This design was run with modified .lib files in place of the original ASAP7 PDK's. Gate delays, capacitances and power were changed (see the excerpt below), so these are not the results of the original ASAP7. The PDK's .lef, .gds and wire RC files are unchanged.

===== config.mk =====
export PLATFORM = asap7
export DESIGN_NAME = instr_fetch_flat
export DESIGN_NICKNAME = d
export VERILOG_FILES = /design/src/rtl/instr_fetch_pkg.sv /design/src/rtl/instr_fetch_if.sv /design/src/rtl/instr_fetch.sv /design/src/flat_wrapper.sv
export SDC_FILE = /design/constraint.sdc
export NUM_CORES = 1
export LEC_CHECK = 0
export BUFFER_PORTS_ARGS = -buffer_cell BUFx4_ASAP7_75t_R
export CORE_ASPECT_RATIO = 1.2
export CORE_MARGIN = 1
export CORE_UTILIZATION = 46
export CORNER = WC
export DETAILED_ROUTE_END_ITERATION = 8
export GPL_TIMING_DRIVEN = 0
export PLACE_DENSITY = 0.88
export RECOVER_POWER = 100
export SYNTH_ARGS = -nofsm -noshare
export SYNTH_HDL_FRONTEND = slang
export SYNTH_SLANG_ARGS = --single-unit
export WC_NLDM_LIB_FILES = /design/modified/asap7sc7p5t_AO_RVT_SS_nldm_211120.lib /design/modified/asap7sc7p5t_INVBUF_RVT_SS_nldm_220122.lib /design/modified/asap7sc7p5t_OA_RVT_SS_nldm_211120.lib /design/modified/asap7sc7p5t_SIMPLE_RVT_SS_nldm_211120.lib /design/modified/asap7sc7p5t_SEQ_RVT_SS_nldm_220123.lib

===== constraint.sdc =====
# times in ps, capacitances in fF
create_clock -name clk -period 424 [get_ports clk]
set_input_delay 63.6 -clock clk [delete_from_list [all_inputs] [get_ports clk]]
set_output_delay 63.6 -clock clk [all_outputs]
set_load 5 [all_outputs]

===== src/rtl/instr_fetch_pkg.sv =====
// instr_fetch_pkg
// Shared processor definitions used by the fetch unit, its bus interface and
// its testbench:
//   - instruction field widths (opcode, register select) and default sizes
//   - opcode encodings OPCODE_* and register encodings R0..R3
//   - the fetch FSM state enumeration
//   - small helpers that split an instruction word into its fields
package instr_fetch_pkg;

  localparam int OPCODE_W       = 4;
  localparam int REG_W          = 2;
  localparam int ADDR_W_DEFAULT = 5;
  localparam int INSTR_W_DEFAULT = OPCODE_W + REG_W;

  localparam logic [OPCODE_W-1:0] OPCODE_NOP  = 4'h0;
  localparam logic [OPCODE_W-1:0] OPCODE_LOAD = 4'h1;
  localparam logic [OPCODE_W-1:0] OPCODE_STOR = 4'h2;
  localparam logic [OPCODE_W-1:0] OPCODE_ADD  = 4'h3;
  localparam logic [OPCODE_W-1:0] OPCODE_SUB  = 4'h4;
  localparam logic [OPCODE_W-1:0] OPCODE_AND  = 4'h5;
  localparam logic [OPCODE_W-1:0] OPCODE_OR   = 4'h6;
  localparam logic [OPCODE_W-1:0] OPCODE_XOR  = 4'h7;
  localparam logic [OPCODE_W-1:0] OPCODE_SHL  = 4'h8;
  localparam logic [OPCODE_W-1:0] OPCODE_SHR  = 4'h9;
  localparam logic [OPCODE_W-1:0] OPCODE_INC  = 4'hA;
  localparam logic [OPCODE_W-1:0] OPCODE_DEC  = 4'hB;
  localparam logic [OPCODE_W-1:0] OPCODE_OUT  = 4'hF;

  localparam logic [REG_W-1:0] R0 = 2'd0;
  localparam logic [REG_W-1:0] R1 = 2'd1;
  localparam logic [REG_W-1:0] R2 = 2'd2;
  localparam logic [REG_W-1:0] R3 = 2'd3;

  typedef enum logic [2:0] {
    ST_IDLE  = 3'd0,
    ST_FETCH = 3'd1,
    ST_ISSUE = 3'd2,
    ST_PAUSE = 3'd3,
    ST_HALT  = 3'd4
  } if_state_e;

  // Instruction word layout: {opcode, reg}
  function automatic logic [OPCODE_W-1:0] instr_opcode(logic [INSTR_W_DEFAULT-1:0] w);
    return w[REG_W +: OPCODE_W];
  endfunction

  function automatic logic [REG_W-1:0] instr_reg(logic [INSTR_W_DEFAULT-1:0] w);
    return w[0 +: REG_W];
  endfunction

endpackage


===== src/rtl/instr_fetch_if.sv =====
// instr_fetch_if
// Bus between the fetch unit (master) and its surroundings (slave side:
// program memory plus execute stage).
//   addr      master->slave  program memory read address (memory is combinational)
//   ins_in    slave->master  instruction word read at addr
//   ins_valid master->slave  opcode/reg_sel hold an instruction
//   ex_ready  slave->master  execute stage accepts the instruction
//   opcode    master->slave  registered opcode field
//   reg_sel   master->slave  registered register field
// Handshake: an instruction transfers on a rising edge where ins_valid and
// ex_ready are both high. Once ins_valid is high, opcode/reg_sel stay
// constant until that edge; ex_ready may toggle freely.
interface instr_fetch_if #(
  parameter int ADDR_W  = 5,
  parameter int INSTR_W = 6
);
  import instr_fetch_pkg::*;

  logic [ADDR_W-1:0]   addr;
  logic [INSTR_W-1:0]  ins_in;
  logic                ins_valid;
  logic                ex_ready;
  logic [OPCODE_W-1:0] opcode;
  logic [REG_W-1:0]    reg_sel;

  modport master (
    output addr, ins_valid, opcode, reg_sel,
    input  ins_in, ex_ready
  );

  modport slave (
    input  addr, ins_valid, opcode, reg_sel,
    output ins_in, ex_ready
  );

endinterface


===== src/rtl/instr_fetch.sv =====
// instr_fetch
// Sequencer that walks a program from address 0 to last_addr, latching each
// word into an instruction register and offering it to the execute stage.
// Ports:
//   clk, rst_n      rising-edge clock, asynchronous active-low reset
//   start           pulse: run from address 0 (accepted in IDLE and HALT)
//   step_mode       1 = pause after every issued instruction
//   step            pulse: leave PAUSE and fetch the next instruction
//   stop            abort to HALT from FETCH/ISSUE/PAUSE
//   last_addr       address of the final program instruction
//   bus             instr_fetch_if master (addr, ins_in, ins_valid, ex_ready,
//                   opcode, reg_sel)
//   busy            high in FETCH, ISSUE, PAUSE
//   halted          high in HALT
//   dbg_state_o     current FSM state
module instr_fetch
  import instr_fetch_pkg::*;
#(
  parameter int ADDR_W  = 5,
  parameter int INSTR_W = 6
) (
  input  logic              clk,
  input  logic              rst_n,
  input  logic              start,
  input  logic              step_mode,
  input  logic              step,
  input  logic              stop,
  input  logic [ADDR_W-1:0] last_addr,
  instr_fetch_if.master     bus,
  output logic              busy,
  output logic              halted,
  output if_state_e         dbg_state_o
);

  if_state_e          state_q, state_d;
  logic [ADDR_W-1:0]  pc_q, pc_d;
  logic [INSTR_W-1:0] ir_q, ir_d;
  logic               valid_q, valid_d;

  always_ff @(posedge clk or negedge rst_n) begin
    if (!rst_n) begin
      state_q <= ST_IDLE;
      pc_q    <= '0;
      ir_q    <= '0;
      valid_q <= 1'b0;
    end else begin
      state_q <= state_d;
      pc_q    <= pc_d;
      ir_q    <= ir_d;
      valid_q <= valid_d;
    end
  end

  always_comb begin
    state_d = state_q;
    pc_d    = pc_q;
    ir_d    = ir_q;
    valid_d = valid_q;
    unique case (state_q)
      ST_IDLE, ST_HALT: begin
        if (start) begin
          pc_d    = '0;
          state_d = ST_FETCH;
        end
      end
      ST_FETCH: begin
        if (stop) begin
          valid_d = 1'b0;
          state_d = ST_HALT;
        end else begin
          ir_d    = bus.ins_in;
          valid_d = 1'b1;
          state_d = ST_ISSUE;
        end
      end
      ST_ISSUE: begin
        // stop wins over a handshake on the same edge
        if (stop) begin
          valid_d = 1'b0;
          state_d = ST_HALT;
        end else if (valid_q && bus.ex_ready) begin
          valid_d = 1'b0;
          if (pc_q == last_addr) begin
            // last instruction: pc is left pointing at it, never wraps
            state_d = ST_HALT;
          end else begin
            pc_d    = pc_q + ADDR_W'(1);
            state_d = step_mode ? ST_PAUSE : ST_FETCH;
          end
        end
      end
      ST_PAUSE: begin
        valid_d = 1'b0;
        if (stop) begin
          state_d = ST_HALT;
        end else if (step) begin
          state_d = ST_FETCH;
        end
      end
      default: begin
        valid_d = 1'b0;
        state_d = ST_IDLE;
      end
    endcase
  end

  assign bus.addr      = pc_q;
  assign bus.ins_valid = valid_q;
  assign bus.opcode    = ir_q[REG_W +: OPCODE_W];
  assign bus.reg_sel   = ir_q[0 +: REG_W];
  assign busy          = (state_q == ST_FETCH) || (state_q == ST_ISSUE) ||
                         (state_q == ST_PAUSE);
  assign halted        = (state_q == ST_HALT);
  assign dbg_state_o   = state_q;

endmodule


===== src/flat_wrapper.sv =====
// flat-port wrapper written by rule: the top's interface ports become plain ports
module instr_fetch_flat import instr_fetch_pkg::*;
#(
  parameter int ADDR_W  = 5,
  parameter int INSTR_W = 6
)
  (clk, rst_n, start, step_mode, step, stop, last_addr, busy, halted, dbg_state_o, bus_addr, bus_ins_valid, bus_opcode, bus_reg_sel, bus_ins_in, bus_ex_ready);
  instr_fetch_if #(.ADDR_W(ADDR_W), .INSTR_W(INSTR_W)) bus_i ();
  input  logic clk;
  input  logic rst_n;
  input  logic start;
  input  logic step_mode;
  input  logic step;
  input  logic stop;
  input  logic [ADDR_W-1:0] last_addr;
  output logic busy;
  output logic halted;
  output if_state_e dbg_state_o;
  output wire logic [$bits(bus_i.addr)-1:0] bus_addr;
  output wire logic [$bits(bus_i.ins_valid)-1:0] bus_ins_valid;
  output wire logic [$bits(bus_i.opcode)-1:0] bus_opcode;
  output wire logic [$bits(bus_i.reg_sel)-1:0] bus_reg_sel;
  input wire logic [$bits(bus_i.ins_in)-1:0] bus_ins_in;
  input wire logic [$bits(bus_i.ex_ready)-1:0] bus_ex_ready;
  assign bus_addr = bus_i.addr;
  assign bus_ins_valid = bus_i.ins_valid;
  assign bus_opcode = bus_i.opcode;
  assign bus_reg_sel = bus_i.reg_sel;
  assign bus_i.ins_in = bus_ins_in;
  assign bus_i.ex_ready = bus_ex_ready;
  instr_fetch #(.ADDR_W(ADDR_W), .INSTR_W(INSTR_W)) u_core (.clk(clk), .rst_n(rst_n), .start(start), .step_mode(step_mode), .step(step), .stop(stop), .last_addr(last_addr), .bus(bus_i), .busy(busy), .halted(halted), .dbg_state_o(dbg_state_o));
endmodule

===== asap7_excerpts/config.mk =====
# Some lines of asap7/config.mk
# The design's config.mk overrides what is set with ?=.
export DONT_USE_CELLS          = *x1p*_ASAP7* *xp*_ASAP7*
export DONT_USE_CELLS          += SDF* ICG*
export MIN_ROUTING_LAYER       ?= M2
export MIN_CLK_ROUTING_LAYER   ?= M4
export MAX_ROUTING_LAYER       ?= M7

===== asap7_excerpts/tech.lef =====
# Some lines of asap7/lef/asap7_tech_1x_201209.lef
LAYER M2
  TYPE ROUTING ;
  DIRECTION HORIZONTAL ;
  WIDTH 0.018 ;
  PITCH 0.045 0.036 ;
END M2
LAYER M3
  TYPE ROUTING ;
  DIRECTION VERTICAL ;
  PITCH 0.036 ;
  WIDTH 0.018 ;
END M3
LAYER M4
  TYPE ROUTING ;
  DIRECTION HORIZONTAL ;
  PITCH 0.048 ;
  WIDTH 0.024 ;
END M4
LAYER M5
  TYPE ROUTING ;
  DIRECTION VERTICAL ;
  PITCH 0.048 ;
  WIDTH 0.024 ;
END M5
LAYER M6
  TYPE ROUTING ;
  DIRECTION HORIZONTAL ;
  PITCH 0.064 ;
  WIDTH 0.032 ;
END M6
LAYER M7
  TYPE ROUTING ;
  DIRECTION VERTICAL ;
  PITCH 0.064 ;
  WIDTH 0.032 ;
  TYPE ROUTING ;
  DIRECTION VERTICAL ;
END M7
# Some lines of asap7/lef/asap7sc7p5t_28_R_1x_220121a.lef
SITE asap7sc7p5t
  CLASS CORE ;
  SIZE 0.054 BY 0.270 ;
END asap7sc7p5t

===== asap7_excerpts/setRC.tcl =====
# Some lines of asap7/setRC.tcl
# kohm/um and fF/um, for estimates until the routed wires are extracted.
set_layer_rc -layer M2 -resistance 4.62311E-02 -capacitance 1.84542E-01
set_layer_rc -layer M3 -resistance 3.63251E-02 -capacitance 1.53955E-01
set_layer_rc -layer M4 -resistance 2.03083E-02 -capacitance 1.89434E-01
set_layer_rc -layer M5 -resistance 1.93005E-02 -capacitance 1.71593E-01
set_layer_rc -layer M6 -resistance 1.18619E-02 -capacitance 1.76146E-01
set_layer_rc -layer M7 -resistance 1.25311E-02 -capacitance 1.47030E-01
set_wire_rc -signal -resistance 3.23151E-02 -capacitance 1.73323E-01
set_wire_rc -clock -resistance 5.13971E-02 -capacitance 1.44549E-01

===== asap7_excerpts/modified/cells.lib =====
/* modified .lib: these are not the original PDK's values */
/* An excerpt, not the whole library; the values are the modified ones that the flow read. It holds,
   for a selection of cell families, the type with the most total area after synthesis (run 1). Some
   cells of the worst setup path after layout (run 1) are included. Some of that path's arcs have
   their delay table, with only the index points near the path's slews and loads. Of an arc's
   conditions, only those that set its delay on the path are kept. The other tables are samples, cut
   to their first index points. All files have the units and conditions of the first. Other cells,
   attributes and tables are omitted. */
/* /design/modified/asap7sc7p5t_AO_RVT_SS_nldm_211120.lib (modified) */
library (asap7sc7p5t_AO_RVT_SS_nldm_211120) {
  delay_model : table_lookup;
  capacitive_load_unit (1,ff);
  leakage_power_unit : "1pW";
  time_unit : "1ps";
  voltage_unit : "1V";
  input_threshold_pct_fall : 50;
  input_threshold_pct_rise : 50;
  nom_voltage : 0.63;
  output_threshold_pct_fall : 50;
  output_threshold_pct_rise : 50;
  slew_lower_threshold_pct_fall : 10;
  slew_lower_threshold_pct_rise : 10;
  slew_upper_threshold_pct_fall : 90;
  slew_upper_threshold_pct_rise : 90;
  lu_table_template (delay_template_7x7_x1) {
    variable_1 : input_net_transition;
    variable_2 : total_output_net_capacitance;
  }
  cell (AO221x2_ASAP7_75t_R) {
    area : 0.16038;
    pin (Y) {
      direction : output;
      function : "(A1 * A2) + (B1 * B2) + (C)";
      timing () {
        related_pin : "B1";
        timing_sense : positive_unate;
        timing_type : combinational;
        when : "(A1 * !A2 * B2 * !C)";
        cell_fall (delay_template_7x7_x1) {
          index_1 ("10, 20");
          index_2 ("1.44, 2.88, 5.76");
          values ( \
            "59.8074, 67.0628, 78.5114", \
            "62.3563, 69.6231, 81.0641" \
          );
        }
      }
    }
    pin (A1) {
      direction : input;
      capacitance : 0.515056;
    }
    pin (A2) {
      direction : input;
      capacitance : 0.477394;
    }
    pin (B1) {
      direction : input;
      capacitance : 0.570607;
    }
    pin (B2) {
      direction : input;
      capacitance : 0.531694;
    }
    pin (C) {
      direction : input;
      capacitance : 0.528418;
    }
  }
  cell (AO22x2_ASAP7_75t_R) {
    area : 0.1458;
    leakage_power () {
      value : 4031.15;
    }
    pin (Y) {
      direction : output;
      function : "(A1 * A2) + (B1 * B2)";
      timing () {
        related_pin : "B1";
        timing_sense : positive_unate;
        timing_type : combinational;
        when : "(!A1 * A2 * B2)";
        cell_rise (delay_template_7x7_x1) {
          index_1 ("40, 80, 160");
          index_2 ("1.44, 2.88");
          values ( \
            "44.602, 51.3017", \
            "53.5676, 60.4698", \
            "66.575, 73.8697" \
          );
        }
      }
    }
    pin (A1) {
      direction : input;
      capacitance : 0.555584;
    }
    pin (A2) {
      direction : input;
      capacitance : 0.60981;
    }
    pin (B1) {
      direction : input;
      capacitance : 0.595094;
    }
    pin (B2) {
      direction : input;
      capacitance : 0.641343;
    }
  }
}
/* /design/modified/asap7sc7p5t_INVBUF_RVT_SS_nldm_220122.lib (modified) */
library (asap7sc7p5t_INVBUF_RVT_SS_nldm_211120) {
  lu_table_template (delay_template_7x7_x1) {
    variable_1 : input_net_transition;
    variable_2 : total_output_net_capacitance;
  }
  cell (BUFx6f_ASAP7_75t_R) {
    area : 0.1458;
    leakage_power () {
      value : 8260.26;
    }
    pin (Y) {
      direction : output;
      function : "A";
      timing () {
        related_pin : "A";
        timing_sense : positive_unate;
        timing_type : combinational;
        cell_rise (delay_template_7x7_x1) {
          index_1 ("20, 40, 80, 160");
          index_2 ("5.76, 11.52, 23.04, 46.08");
          values ( \
            "46.2621, 56.5907, 76.2805, 115.018", \
            "56.438, 66.9154, 86.5912, 125.289", \
            "71.1295, 81.7557, 101.509, 140.287", \
            "91.9125, 102.861, 122.676, 161.375" \
          );
        }
      }
    }
    pin (A) {
      direction : input;
      capacitance : 1.45501;
    }
  }
  cell (INVx1_ASAP7_75t_R) {
    area : 0.04374;
    leakage_power () {
      value : 749.587;
    }
    pin (Y) {
      direction : output;
      function : "!A";
      timing () {
        related_pin : "A";
        timing_sense : negative_unate;
        timing_type : combinational;
        cell_rise (delay_template_7x7_x1) {
          index_1 ("5, 10");
          index_2 ("0.72, 1.44");
          values ( \
            "14.2085, 20.9113", \
            "16.7389, 23.4879" \
          );
        }
      }
    }
    pin (A) {
      direction : input;
      capacitance : 0.613492;
    }
  }
}
/* /design/modified/asap7sc7p5t_OA_RVT_SS_nldm_211120.lib (modified) */
library (asap7sc7p5t_OA_RVT_SS_nldm_211120) {
  lu_table_template (delay_template_7x7_x1) {
    variable_1 : input_net_transition;
    variable_2 : total_output_net_capacitance;
  }
  power_lut_template (power_template_7x7_x1) {
    variable_1 : input_transition_time;
    variable_2 : total_output_net_capacitance;
  }
  cell (OA21x2_ASAP7_75t_R) {
    area : 0.10206;
    leakage_power () {
      value : 3219.43;
    }
    pin (Y) {
      direction : output;
      function : "(A1 * B) + (A2 * B)";
      timing () {
        related_pin : "A1";
        timing_sense : positive_unate;
        timing_type : combinational;
        cell_rise (delay_template_7x7_x1) {
          index_1 ("5, 10, 20");
          index_2 ("1.44, 2.88");
          values ( \
            "34.7269, 41.3994", \
            "36.4877, 43.1694", \
            "40.4578, 47.1077" \
          );
        }
      }
      internal_power () {
        related_pin : "B";
        when : "(!A1 * A2)";
        rise_power (power_template_7x7_x1) {
          index_1 ("5, 10, 20");
          index_2 ("1.44, 2.88, 5.76");
          values ( \
            "0.0770862, 0.0804726, 0.0836276", \
            "0.0760077, 0.0792747, 0.0824841", \
            "0.074186, 0.0771445, 0.0803494" \
          );
        }
      }
    }
    pin (A1) {
      direction : input;
      capacitance : 0.492485;
    }
    pin (A2) {
      direction : input;
      capacitance : 0.521207;
    }
    pin (B) {
      direction : input;
      capacitance : 0.510344;
    }
  }
}
/* /design/modified/asap7sc7p5t_SIMPLE_RVT_SS_nldm_211120.lib (modified) */
library (asap7sc7p5t_SIMPLE_RVT_SS_nldm_211120) {
  lu_table_template (delay_template_7x7_x1) {
    variable_1 : input_net_transition;
    variable_2 : total_output_net_capacitance;
  }
  power_lut_template (power_template_7x7_x1) {
    variable_1 : input_transition_time;
    variable_2 : total_output_net_capacitance;
  }
  cell (AND2x2_ASAP7_75t_R) {
    area : 0.08748;
    leakage_power () {
      value : 2100.37;
    }
    pin (Y) {
      direction : output;
      function : "(A * B)";
      timing () {
        related_pin : "A";
        timing_sense : positive_unate;
        timing_type : combinational;
        cell_fall (delay_template_7x7_x1) {
          index_1 ("10, 20");
          index_2 ("1.44, 2.88");
          values ( \
            "26.9702, 31.0469", \
            "30.017, 34.1034" \
          );
        }
      }
    }
    pin (A) {
      direction : input;
      capacitance : 0.563845;
    }
    pin (B) {
      direction : input;
      capacitance : 0.617889;
    }
  }
  cell (NAND2x1_ASAP7_75t_R) {
    area : 0.08748;
    leakage_power () {
      value : 1223.88;
    }
    pin (Y) {
      direction : output;
      function : "(!A) + (!B)";
    }
    pin (A) {
      direction : input;
      capacitance : 0.906401;
    }
    pin (B) {
      direction : input;
      capacitance : 0.905955;
    }
  }
  cell (NAND2x2_ASAP7_75t_R) {
    area : 0.1458;
    pin (Y) {
      direction : output;
      function : "(!A) + (!B)";
      timing () {
        related_pin : "B";
        timing_sense : negative_unate;
        timing_type : combinational;
        cell_fall (delay_template_7x7_x1) {
          index_1 ("40, 80");
          index_2 ("1.44, 2.88");
          values ( \
            "16.9018, 21.7185", \
            "21.6482, 28.308" \
          );
        }
      }
    }
    pin (A) {
      direction : input;
      capacitance : 1.7554;
    }
    pin (B) {
      direction : input;
      capacitance : 1.87273;
    }
  }
  cell (NOR2x1_ASAP7_75t_R) {
    area : 0.08748;
    leakage_power () {
      value : 1217.28;
    }
    pin (Y) {
      direction : output;
      function : "(!A * !B)";
    }
    pin (A) {
      direction : input;
      capacitance : 0.977813;
    }
    pin (B) {
      direction : input;
      capacitance : 0.99388;
    }
  }
  cell (NOR2x2_ASAP7_75t_R) {
    area : 0.1458;
    pin (Y) {
      direction : output;
      function : "(!A * !B)";
      timing () {
        related_pin : "B";
        timing_sense : negative_unate;
        timing_type : combinational;
        cell_rise (delay_template_7x7_x1) {
          index_1 ("40, 80");
          index_2 ("2.88, 5.76");
          values ( \
            "38.7198, 53.1172", \
            "48.8815, 68.2209" \
          );
        }
      }
    }
    pin (A) {
      direction : input;
      capacitance : 1.88254;
    }
    pin (B) {
      direction : input;
      capacitance : 2.00431;
    }
  }
  cell (OR3x1_ASAP7_75t_R) {
    area : 0.08748;
    leakage_power () {
      value : 1574.28;
    }
    pin (Y) {
      direction : output;
      function : "(A) + (B) + (C)";
      timing () {
        related_pin : "A";
        timing_sense : positive_unate;
        timing_type : combinational;
        cell_rise (delay_template_7x7_x1) {
          index_1 ("5, 10, 20");
          index_2 ("0.72, 1.44, 2.88");
          values ( \
            "17.5182, 21.9562, 30.4603", \
            "19.1064, 23.5662, 32.1104", \
            "22.2735, 26.7097, 35.1568" \
          );
        }
      }
    }
    pin (A) {
      direction : input;
      capacitance : 0.67549;
    }
    pin (B) {
      direction : input;
      capacitance : 0.628411;
    }
    pin (C) {
      direction : input;
      capacitance : 0.629052;
    }
  }
  cell (TIEHIx1_ASAP7_75t_R) {
    area : 0.04374;
    leakage_power () {
      value : 0.880246;
    }
    pin (H) {
      direction : output;
      function : "1";
    }
  }
  cell (XOR2x2_ASAP7_75t_R) {
    area : 0.16038;
    leakage_power () {
      value : 2600.31;
    }
    pin (Y) {
      direction : output;
      function : "(A * !B) + (!A * B)";
      timing () {
        related_pin : "A";
        timing_sense : positive_unate;
        timing_type : combinational;
        when : "!B";
        cell_rise (delay_template_7x7_x1) {
          index_1 ("5, 10, 20");
          index_2 ("1.44, 2.88");
          values ( \
            "48.9189, 57.9607", \
            "51.0759, 60.0985", \
            "54.7917, 63.814" \
          );
        }
      }
      internal_power () {
        related_pin : "B";
        when : "!A";
        rise_power (power_template_7x7_x1) {
          index_1 ("5, 10, 20");
          index_2 ("1.44, 2.88, 5.76");
          values ( \
            "0.118968, 0.122607, 0.126697", \
            "0.118238, 0.12173, 0.125853", \
            "0.117251, 0.120604, 0.124648" \
          );
        }
      }
    }
    pin (A) {
      direction : input;
      capacitance : 1.05907;
    }
    pin (B) {
      direction : input;
      capacitance : 1.12644;
    }
  }
}
/* /design/modified/asap7sc7p5t_SEQ_RVT_SS_nldm_220123.lib (modified) */
library (asap7sc7p5t_SEQ_RVT_SS_nldm_220123) {
  lu_table_template (delay_template_7x7) {
    variable_1 : input_net_transition;
    variable_2 : total_output_net_capacitance;
  }
  power_lut_template (passive_power_template_7x1) {
    variable_1 : input_transition_time;
  }
  cell (DFFASRHQNx1_ASAP7_75t_R) {
    area : 0.37908;
    leakage_power () {
      value : 3283.6;
    }
    pin (QN) {
      direction : output;
      function : "IQN";
      timing () {
        related_pin : "CLK";
        timing_sense : non_unate;
        timing_type : rising_edge;
        cell_rise (delay_template_7x7) {
          index_1 ("40, 80");
          index_2 ("0.72, 1.44, 2.88");
          values ( \
            "85.2765, 93.1652, 106.238", \
            "95.8486, 103.738, 116.813" \
          );
        }
      }
    }
    pin (CLK) {
      direction : input;
      capacitance : 0.451341;
      internal_power () {
        when : "(!D * !RESETN * !SETN * !QN)";
        rise_power (passive_power_template_7x1) {
          index_1 ("5, 10, 20");
          values ( \
            "0.129483, 0.128525, 0.127006" \
          );
        }
      }
    }
    pin (D) {
      direction : input;
      capacitance : 0.548923;
    }
    pin (RESETN) {
      direction : input;
      capacitance : 0.732186;
    }
    pin (SETN) {
      direction : input;
      capacitance : 1.06747;
    }
    ff (IQN,IQNN) {
      clear : "!SETN";
      clocked_on : "CLK";
      next_state : "!D";
      preset : "!RESETN";
    }
  }
}

Results with the modified .lib:
# Use of the excerpt's cells after synthesis (run 1)

Instances and area:

| cell             | count | area (um2) |
|---|---|---|
| DFFASRHQNx1      | 15    | 5.686 |
| OA21x2           | 11    | 1.123 |
| XOR2x2           | 5     | 0.802 |
| AND2x2           | 9     | 0.787 |
| NAND2x1          | 9     | 0.787 |
| INVx1            | 16    | 0.700 |
| AO22x2           | 3     | 0.437 |
| OR3x1            | 4     | 0.350 |
| NOR2x1           | 3     | 0.262 |
| AO221x2          | 1     | 0.160 |
| BUFx6f           | 1     | 0.146 |
| NOR2x2           | 1     | 0.146 |
| TIEHIx1          | 1     | 0.044 |
| other types (16) | 25    | 2.697 |
| all cells        | 104   | 14.128 |

# Worst setup path after layout (run 1), arc by arc

Loads are pin plus wire capacitance. Wire resistance can move a delay away from a plain table lookup.

Path kind: reg2reg
Launch clock arrival: 109.4 ps

Arcs:

| cell        | pins      | edges        | input wire delay (ps) | input slew (ps) | fanout | load capacitance (fF) | arc delay (ps) | output arrival (ps) |
|---|---|---|---|---|---|---|---|---|
| DFFASRHQNx1 | CLK to QN | rise to rise | 0.0                   | 71.4            | 1      | 1.49                  | 101.9          | 211.3 |
| BUFx6f      | A to Y    | rise to rise | 0.1                   | 40.9            | 7      | 12.41                 | 68.2           | 279.7 |
| NAND2x2     | B to Y    | rise to fall | 1.0                   | 57.0            | 2      | 2.64                  | 23.5           | 304.2 |
| BUFx6f      | A to Y    | fall to fall | 0.2                   | 34.7            | 4      | 2.80                  | 52.3           | 356.7 |
| AND2x2      | A to Y    | fall to fall | 0.2                   | 19.3            | 1      | 0.83                  | 28.1           | 384.9 |
| AO221x2     | B1 to Y   | fall to fall | 0.1                   | 10.6            | 6      | 5.72                  | 78.3           | 463.2 |
| NOR2x2      | B to Y    | fall to rise | 0.5                   | 51.6            | 5      | 3.68                  | 45.9           | 509.7 |
| AO22x2      | B1 to Y   | rise to rise | 0.4                   | 60.3            | 1      | 0.87                  | 46.5           | 556.6 |

Data arrival time: 556.7 ps
Data required time: 505.7 ps
Slack: -51.0 ps

Results with the modified .lib:
==> results of run 1 <==
==> placed cells by master, fill, tap and decap left out, types with 2 or more instances in the layout <==
cell type	Yosys	routed
AND2x4	0	2
BUFx12f	0	2
NAND2x1	9	8
INVx2	1	4
DFFASRHQNx1	15	15
NOR2x1	3	3
BUFx6f	1	10
BUFx2	1	15
OA21x2	11	11
AND2x2	9	7
OR4x1	3	2
AO21x1	3	3
BUFx4	0	22
BUFx3	0	2
AO21x2	3	3
AND3x1	2	2
AO22x2	3	3
OR3x1	4	4
BUFx4f	0	5
INVx1	16	13
TIEHIx1	1	15
XOR2x2	5	5
OA211x2	3	3
==> cells by family after synthesis <==
| kind of cell | count (synthesis) | share of synthesized area [%] |
|---|---|---|
| xor+xnor | 5 | 5.68 |
| flops | 15 | 40.2 |
| compound gates | 27 | 22.1 |
| simple gates | 35 | 23.2 |
| buf+inv | 21 | 8.46 |
| other cells | 1 | 0.310 |
==> critical path, cell delays in order, from the launching register on <==
cell,delay [ps]
DFFASRHQNx1,102
BUFx6f,68
NAND2x2,24
BUFx6f,52
AND2x2,28
AO221x2,78
NOR2x2,46
AO22x2,46
==> metrics by stage <==
| step | hold WS, ps | power (mW) | cell area [sq um] |
|---|---|---|---|
| after detailed placement | 104 | 0.166 | 19.6 |
| after CTS | 10.3 | 0.208 | 21.9 |
| after global placement | 104 | 0.164 | 19.6 |
| after floorplan | 36.2 | 0.136 | 14.8 |
| after global routing | 5.64 | 0.223 | 22.2 |
| final | 12.1 | 0.214 | 22.2 |
==> state kept, by name, summed over array words and instances (netlist names) <==
signal	cells
u_core.bus.ins_valid	1
u_core.dbg_state_o	3
u_core.bus.addr	5
u_core.ir_q	6
==> layer usage <==
metal  track usage (%)  up-vias
M3                14.5       76
M7                   0        -
M5                3.32        0
M4                2.72       19
M6                   0        0
M1                   -      467
M2                14.4      627
==> path summary, 6_finish.rpt <==
kind | startpoint | to | slack (ps) | cells after the start
worst max register to register | u_core.dbg_state_o[0] | u_core.bus.addr[1] | -51 | 7
min in group asynchronous | rst_n | u_core.dbg_state_o[1] | 20 | 2
worst min register to register | u_core.ir_q[1] | u_core.ir_q[1] | 103 | 2
worst max-delay path | u_core.dbg_state_o[0] | u_core.bus.addr[1] | -51 | 7
max in group asynchronous | rst_n | u_core.ir_q[3] | 354 | 2
worst min-delay path | bus_ins_in[4] | u_core.ir_q[4] | 12 | 2
==> power by group <==
| part | leakage [nW] | switching (mW) | internal [mW] |
|---|---|---|---|
| combinational | 320 | 0.0888 | 0.0674 |
| clock | 4.50 | 0.0113 | 0.00429 |
| sequential | 28.2 | 0.0133 | 0.0284 |
| total | 352 | 0.113 | 0.100 |
==> cell type report <==
cell class / count / area (sq um)
Clock inverter: 1 / 0.0437
Tie cell: 15 / 0.656
Tap cell: 44 / 1.28
Fill cell: 146 / 7.63
Sequential cell: 15 / 5.69
Inverter: 19 / 1.06
Clock buffer: 3 / 0.219
Buffer: 2 / 0.292
Timing Repair Buffer: 51 / 5.57
Multi-Input combinational cell: 67 / 7.39
==> repair_timing <==
item / in CTS / in global routing
pin swaps: 4 / 5
gates resized for setup: 28 / 5
endpoints found under the hold margin: 15 / 0
setup buffers: 12 / 3
setup endpoints to repair: 20 / 25
cloned: 1 / 0
hold buffers: 1 / 0
==> results.sh, run 1 <==
export IMPL_cap_violations=0
export IMPL_m3_wirelength_um=165
export IMPL_ys_ff_latch=15
export IMPL_worstPathArrival_ps=557
export IMPL_finClkSkew_ps=11.5
export IMPL_synth_top_area_share_pct=40.2
export IMPL_wl_m4_um=27
export IMPL_core_sq_um=29.8
export IMPL_hold_viol=0
export IMPL_powerDensity_mw_per_mm2=9630
export IMPL_numPlacedInstances=196
export IMPL_cts_inserted_buffers=3
export IMPL_netlist_top_cells_count="16 x INVx1, 15 x DFFASRHQNx1, 11 x OA21x2"
export IMPL_cts_sinks=15
export IMPL_setup_violations=18
export IMPL_cts_max_level=1
export IMPL_first_pass_iters=2
export IMPL_wl_per_cell_um=1.47
export IMPL_routed_wl_um=319
export IMPL_rows=22
export IMPL_start_util_pct=47.4
export IMPL_die_x_um=7.06
export IMPL_cts_root_buf="BUFx2"
export IMPL_postSynthCellCount=104
export IMPL_async_flop_share_pct=100
export IMPL_final_min_clock_period_ps=475
export IMPL_drc=0
export IMPL_outcome="complete, but fails checks"
export IMPL_drv_slew=0
export IMPL_synth_area_leaders="DFFASRHQNx1 40%, OA21x2 7.9%, XOR2x2 5.7%"
export IMPL_detail_route_antenna_nets=0
export IMPL_grt_pass1_wl_um=514
export IMPL_synth_ff_type="DFFASRHQNx1"
export IMPL_detailed_place_hpwl_um=219
export IMPL_syn_area_sq_um=14.1
export IMPL_fin_setup_tns_ps=-612
export IMPL_port_buffers=34
export IMPL_hold_class="input port to flip-flop"
export IMPL_worstPathRequired_ps=506
export IMPL_clkTransAtPathRegs_ps=71
export IMPL_layout_drive_gt1_share_pct=59.5
export IMPL_synth_top_cell_by_area="DFFASRHQNx1"
export IMPL_avgViaCountPerCell=5.48
export IMPL_dieArea_sq_um=57.0
export IMPL_finalNetCount=192
export IMPL_fp_dieH_um=8.07
export IMPL_fin_util_pct=74.4
export IMPL_critPathKind="flip-flop to flip-flop"
export IMPL_violations="setup timing"
export IMPL_worst_setup_path_start_kind="flip-flop"
export IMPL_vias=1189
export IMPL_clockBufferDepth=2
export IMPL_max_freq_mhz=2110
export IMPL_stdcell_count=217
export IMPL_synth_area_per_cell_sq_um=0.136
export IMPL_yosysSeqAreaShare_pct=40.2
export IMPL_yosysWarnings=1
export IMPL_p_leak_nw=352
export IMPL_setup_slack_ps=-51.0
export IMPL_place_ws_ps=-30.4
export IMPL_place_gp_congestion=0.501
export IMPL_vdd_drop_max_uv=6470
export IMPL_area_delta_synth_final_pct=57.2
export IMPL_rsz0062_at_grt="yes"
export IMPL_cts_tree="done"
export IMPL_drt_m2_wl_um=110
export IMPL_crit_fanout=7
export IMPL_endpoint_kind="flip-flop"
export IMPL_min_period_over_period_pct=112
export IMPL_grt_usage_pct=7.15
export IMPL_yosysUniqueCellTypes=29
export IMPL_clk_latency_ps=110
export IMPL_synth_most_common_cell="INVx1"
export IMPL_grt_overflow=0
export IMPL_grt_max_degree=16
export IMPL_io_pin_count=35
export IMPL_worstMarginPinSlew_ps=168
export IMPL_slew_headroom_pct=47.4
export IMPL_top_layer="M5"
export IMPL_grt_pass1_vias=1169
export IMPL_first_iter_violations=16
export IMPL_antenna_cells=0
Note: power is estimated with default switching activity, not from simulation.
==> run 2: changes to the inputs <==
CORE_MARGIN = not set   (was 1)
SKIP_LAST_GASP = 1   (was not set)
Results with the modified .lib:
==> results.sh, run 2 (synthesis gave the netlist of run 1 again) <==
export IMPL_port_buffers=34
export IMPL_numPlacedInstances=196
export IMPL_cts_max_level=1
export IMPL_routed_wl_um=323
export IMPL_p_comb_share_pct=73.1
export IMPL_worstMarginPinSlew_ps=169
export IMPL_cts_inserted_buffers=3
export IMPL_grt_usage_pct=7.13
export IMPL_max_freq_mhz=2100
export IMPL_violations="setup timing"
export IMPL_dieArea_sq_um=57.0
export IMPL_hold_ws_ps=11.5
export IMPL_grt_overflow=0
export IMPL_drc=0
export IMPL_detailed_place_hpwl_um=219
export IMPL_drt_m2_wl_um=112
export IMPL_detail_route_antenna_nets=0
export IMPL_hold_viol=0
export IMPL_cts_root_buf="BUFx2"
export IMPL_stdcell_count=217
export IMPL_min_from="bus_ins_in[4]"
export IMPL_place_ws_ps=-30.4
export IMPL_io_pin_count=35
export IMPL_worstPathArrival_ps=557
export IMPL_finalNetCount=192
export IMPL_critPathKind="flip-flop to flip-flop"
export IMPL_reg2reg_from="u_core.dbg_state_o[0]"
export IMPL_largest_register="u_core.ir_q"
export IMPL_power_share_sequential_pct=19.5
export IMPL_layout_common_cells="22 x BUFx4, 15 x BUFx2, 15 x DFFASRHQNx1, 15 x TIEHIx1, 13 x INVx1"
export IMPL_outcome="complete, but fails checks"
export IMPL_clk_latency_ps=110
export IMPL_p_sw_uw=114
export IMPL_antenna_cells=0
export IMPL_hold_class="input port to flip-flop"
export IMPL_slew_headroom_pct=47.0
export IMPL_vias=1186
export IMPL_first_iter_violations=17
export IMPL_powerDensity_mw_per_mm2=9630
export IMPL_largest_reg_flops=6
export IMPL_rsz0062_at_grt="yes"
export IMPL_finClkSkew_ps=11.9
export IMPL_crit_fanout=7
export IMPL_drv_slew=0
export IMPL_r2r_end="u_core.bus.addr[1]"
export IMPL_whs_path_depth=2
export IMPL_grt_pass1_vias=1170
export IMPL_vdd_drop_max_uv=6410
export IMPL_rr_worst_depth=7
export IMPL_wl_m4_um=26
export IMPL_wl_per_cell_um=1.49
export IMPL_p_sw_share_pct=53.1
export IMPL_clkTransAtPathRegs_ps=72
export IMPL_grt_max_degree=16
export IMPL_cts_sinks=15
export IMPL_min_period_over_period_pct=112
export IMPL_rows=22
export IMPL_core_sq_um=29.8
export IMPL_avgViaCountPerCell=5.47
export IMPL_p_clk_share_pct=7.3
export IMPL_layout_drive_gt1_share_pct=59.5
export IMPL_rrSetupSlack_ps=-51
export IMPL_first_pass_iters=2
export IMPL_worst_setup_path_start_kind="flip-flop"
export IMPL_grt_pass1_wl_um=513
export IMPL_clockBufferDepth=2
export IMPL_setup_slack_ps=-51.4
export IMPL_fp_dieH_um=8.07
export IMPL_final_min_clock_period_ps=475
export IMPL_place_gp_congestion=0.501
export IMPL_cts_tree="done"
export IMPL_area_delta_synth_final_pct=57.2
export IMPL_worstPathRequired_ps=506
export IMPL_setup_violations=18
export IMPL_worstHoldEndpoint="u_core.ir_q[4]"
export IMPL_m3_wirelength_um=168
export IMPL_layout_commonest_cell="BUFx4"
export IMPL_p_leak_nw=352
export IMPL_die_x_um=7.06
export IMPL_start_util_pct=47.4
export IMPL_cap_violations=0
export IMPL_internal_power_uw=100
export IMPL_endpoint_kind="flip-flop"
==> run 2: cell counts in the layout (fill, tap and decap cells not counted) <==
No cell type changed its count.
==> run 2: worst max path at each step <==
stage	slack (ps)	startpoint	end	depth (start not counted)
2_1_floorplan	-22	u_core.dbg_state_o[2]	u_core.bus.addr[3]	5
3_3_place_gp	-29	u_core.dbg_state_o[0]	u_core.bus.addr[1]	6
3_5_place_dp	-30	u_core.dbg_state_o[0]	u_core.bus.addr[3]	6
4_1_cts	-45	u_core.dbg_state_o[0]	u_core.bus.addr[1]	7
5_1_grt	-61	u_core.dbg_state_o[0]	u_core.bus.addr[1]	7
6_report	-51	u_core.dbg_state_o[0]	u_core.bus.addr[1]	7
==> run 2: metrics by stage <==
step	power (mW)	setup TNS [ps]	utilization, %	instance area [sq um]
after floorplan	0.136	-113	-	14.8
after global placement	0.164	-146	65.7	19.6
after detailed placement	0.166	-156	65.7	19.6
after CTS	0.207	-543	73.2	21.8
after global routing	0.223	-805	74.4	22.2
final	0.214	-626	74.4	22.2
==> run 2: power by group through the flow <==
stage	logic, mW	registers (mW)	clock network [mW]
detailed placement	0.123	0.0426	0
floorplan	0.0945	0.0412	0
global route	0.163	0.0430	0.0169
CTS	0.149	0.0419	0.0155
finish	0.156	0.0418	0.0157
global placement	0.122	0.0425	0
==> run 2: worst max-delay path: stages, from the launching register on <==
cell	delay (ps)
DFFASRHQNx1	102
BUFx6f	68
NAND2x2	23
BUFx6f	52
AND2x2	28
AO221x2	78
NOR2x2	46
AO22x2	46
==> run 2: area by class of cell <==
class | count | area, sq um
fillers | 148 | 7.63
multi-input cells | 67 | 7.39
plain buffers | 2 | 0.292
repair buffers | 51 | 5.57
clock buffers | 3 | 0.219
flip-flops and latches | 15 | 5.69
clock inverters | 1 | 0.0437
inverters | 19 | 1.06
tie cells | 15 | 0.656
well taps | 44 | 1.28
==> run 2: repair_timing <==
| item | in CTS | in global routing |
|---|---|---|
| cloned | 1 | 0 |
| hold buffers | 1 | 0 |
| setup buffers | 12 | 3 |
| endpoints found under the hold margin | 15 | 0 |
| gates resized for setup | 25 | 8 |
| pin swaps | 2 | 5 |
| endpoints found under the setup margin | 20 | 25 |
==> run 2: layer usage <==
layer	share of wire [%]	global-route usage, %
M3	52	14.6
M6	0	0
M7	0	0
M2	35	14.2
M4	8.0	2.72
M5	5.0	3.32
==> run 3: changes to the inputs <==
CORE_UTILIZATION = 40   (was 46)
PLACE_DENSITY = 0.8   (was 0.88)
TNS_END_PERCENT = 5   (was not set)
Results with the modified .lib:
==> results.sh, run 3 (synthesis gave the netlist of run 1 again) <==
export IMPL_wl_per_cell_um=1.42
export IMPL_cap_violations=0
export IMPL_hold_ws_ps=16.3
export IMPL_cts_sinks=15
export IMPL_cts_root_buf="BUFx2"
export IMPL_antenna_cells=0
export IMPL_clockBufferDepth=2
export IMPL_first_iter_violations=17
export IMPL_drt_m2_wl_um=95
export IMPL_p_leak_nw=280
export IMPL_first_pass_iters=2
export IMPL_worstHoldEndpoint="u_core.ir_q[1]"
export IMPL_clkTransAtPathRegs_ps=67
export IMPL_layout_commonest_cell="BUFx4"
export IMPL_worstPathArrival_ps=555
export IMPL_min_from="bus_ins_in[1]"
export IMPL_hold_viol=0
export IMPL_final_min_clock_period_ps=472
export IMPL_cpMostUsedCell="BUFx6f"
export IMPL_hold_class="input port to flip-flop"
export IMPL_finalNetCount=179
export IMPL_m3_wirelength_um=154
export IMPL_grt_pass1_vias=1140
export IMPL_internal_power_uw=84.4
export IMPL_max_freq_mhz=2120
export IMPL_worst_setup_path_start_kind="flip-flop"
export IMPL_slowest_delay_ps=101
export IMPL_grt_pass1_wl_um=464
export IMPL_worstMarginPinSlew_ps=161
export IMPL_clk_latency_ps=107
export IMPL_io_pin_count=35
export IMPL_p_comb_share_pct=69.3
export IMPL_port_buffers=34
export IMPL_grt_overflow=0
export IMPL_crit_slowest_cell="DFFASRHQNx1"
export IMPL_start_util_pct=42.6
export IMPL_critPathKind="flip-flop to flip-flop"
export IMPL_outcome="complete, but fails checks"
export IMPL_fillers=185
export IMPL_rrSetupSlack_ps=-48
export IMPL_violations="setup timing"
export IMPL_core_sq_um=33.2
export IMPL_drc=0
export IMPL_fp_dieH_um=8.51
export IMPL_multi_input_area_sq_um=7.32
export IMPL_reg2reg_from="u_core.dbg_state_o[0]"
export IMPL_cts_inserted_buffers=3
export IMPL_rows=23
export IMPL_path_cells="BUFx6f > NAND2x2 > BUFx6f > AND2x2 > AO221x2 > NOR2x2 > AO22x2"
export IMPL_routed_wl_um=293
export IMPL_p_clk_share_pct=8.1
export IMPL_powerDensity_mw_per_mm2=9240
export IMPL_drv_slew=0
export IMPL_largest_register="u_core.ir_q"
export IMPL_avgViaCountPerCell=5.46
export IMPL_setup_violations=21
export IMPL_crit_fanout=8
export IMPL_p_sw_uw=103
export IMPL_setup_slack_ps=-48.4
export IMPL_area_delta_synth_final_pct=44.0
export IMPL_total_power_uw=188
export IMPL_stdcell_count=206
export IMPL_rsz0062_at_grt="yes"
export IMPL_worstPathRequired_ps=506
export IMPL_grt_usage_pct=5.83
export IMPL_layout_common_cells="31 x BUFx4, 17 x INVx1, 15 x DFFASRHQNx1, 15 x TIEHIx1, 11 x OA21x2"
export IMPL_vdd_drop_max_uv=6340
export IMPL_whs_path_depth=2
export IMPL_slew_headroom_pct=49.8
export IMPL_min_period_over_period_pct=111
export IMPL_die_x_um=7.43
export IMPL_cts_max_level=1
export IMPL_rr_worst_depth=7
export IMPL_grt_max_degree=16
export IMPL_numPlacedInstances=198
export IMPL_dieArea_sq_um=63.2
export IMPL_endpoint_kind="flip-flop"
export IMPL_detail_route_antenna_nets=0
export IMPL_wl_m4_um=26
export IMPL_cts_tree="done"
export IMPL_detailed_place_hpwl_um=239
export IMPL_place_gp_congestion=0.495
export IMPL_p_sw_share_pct=55.0
export IMPL_vias=1124
export IMPL_layout_drive_gt1_share_pct=53.1
export IMPL_largest_reg_flops=6
export IMPL_finClkSkew_ps=8.45
export IMPL_r2r_end="u_core.bus.addr[1]"
export IMPL_seq_area_sq_um=5.69
export IMPL_power_share_sequential_pct=22.5
## run 3: cell types whose count changed in the layout (fill, tap and decap cells not counted), moves of 2 or more
| cell | previous run | this run |
|---|---|---|
| BUFx4 | 22 | 31 |
| BUFx2 | 15 | 7 |
| BUFx6f | 10 | 2 |
| INVx1 | 13 | 17 |
| INVx2 | 4 | 0 |
| BUFx4f | 5 | 2 |
| BUFx12f | 2 | 0 |
## run 3: worst max path at each step
stage | from | end | slack [ps]
after floorplan | u_core.dbg_state_o[2] | u_core.bus.addr[3] | -22
after global placement | u_core.dbg_state_o[0] | u_core.bus.addr[1] | -29
after detailed placement | u_core.dbg_state_o[2] | u_core.bus.addr[1] | -32
after CTS | u_core.dbg_state_o[0] | u_core.bus.addr[1] | -49
after global routing | u_core.dbg_state_o[0] | u_core.bus.addr[1] | -61
final | u_core.dbg_state_o[0] | u_core.bus.addr[1] | -48
## run 3: repair_timing
item,in CTS,in global routing
setup endpoints to repair,20,24
endpoints found under the hold margin,15,0
setup buffers,3,0
hold buffers,1,0
gates resized for setup,4,0
gates cloned,0,0
## run 3: per-layer routing
| metal | global-route usage (%) | share of wire, % |
|---|---|---|
| M7 | 0 | 0 |
| M6 | 0 | 0 |
| M5 | 2.94 | 5.8 |
| M4 | 2.23 | 8.9 |
| M3 | 13.2 | 53 |
| M2 | 9.95 | 32 |
## run 3: final cells by class
| class | count | area share (%) |
|---|---|---|
| clock buffers | 3 | 1.08 |
| inverters | 19 | 4.95 |
| multi-input cells | 67 | 36.0 |
| clock inverters | 1 | 0.215 |
| tie cells | 15 | 3.23 |
| well taps | 46 | 6.59 |
| flip-flops and latches | 15 | 28.0 |
| repair buffers | 38 | 18.9 |
| plain buffers | 2 | 1.15 |
## run 3: worst max-delay path: cells and delay by family, from the launching register on
kind	cells	cell delay, ps
AO/OA/AOI/OAI	2	124
buffers and inverters	2	124
flip-flops	1	101
AND/OR/NAND/NOR	3	97
## run 3: power groups by stage
| stage | Clock [mW] | Sequential, mW | Combinational (mW) |
|---|---|---|---|
| after floorplan | 0 | 0.0412 | 0.0939 |
| after global placement | 0 | 0.0425 | 0.121 |
| after detailed placement | 0 | 0.0427 | 0.123 |
| after CTS | 0.0155 | 0.0425 | 0.131 |
| after global routing | 0.0166 | 0.0433 | 0.136 |
| final | 0.0152 | 0.0424 | 0.130 |
## run 3: per-stage QoR
stage	setup WS (ps)	util (%)	TNS (ps)	area (sq um)
final	-48.4	61.3	-616	20.3
after global routing	-60.5	61.3	-892	20.3
after CTS	-48.7	61.4	-642	20.4
after detailed placement	-31.9	59.0	-204	19.6
after global placement	-29.3	59.0	-154	19.6
after floorplan	-22.3	-	-159	14.8
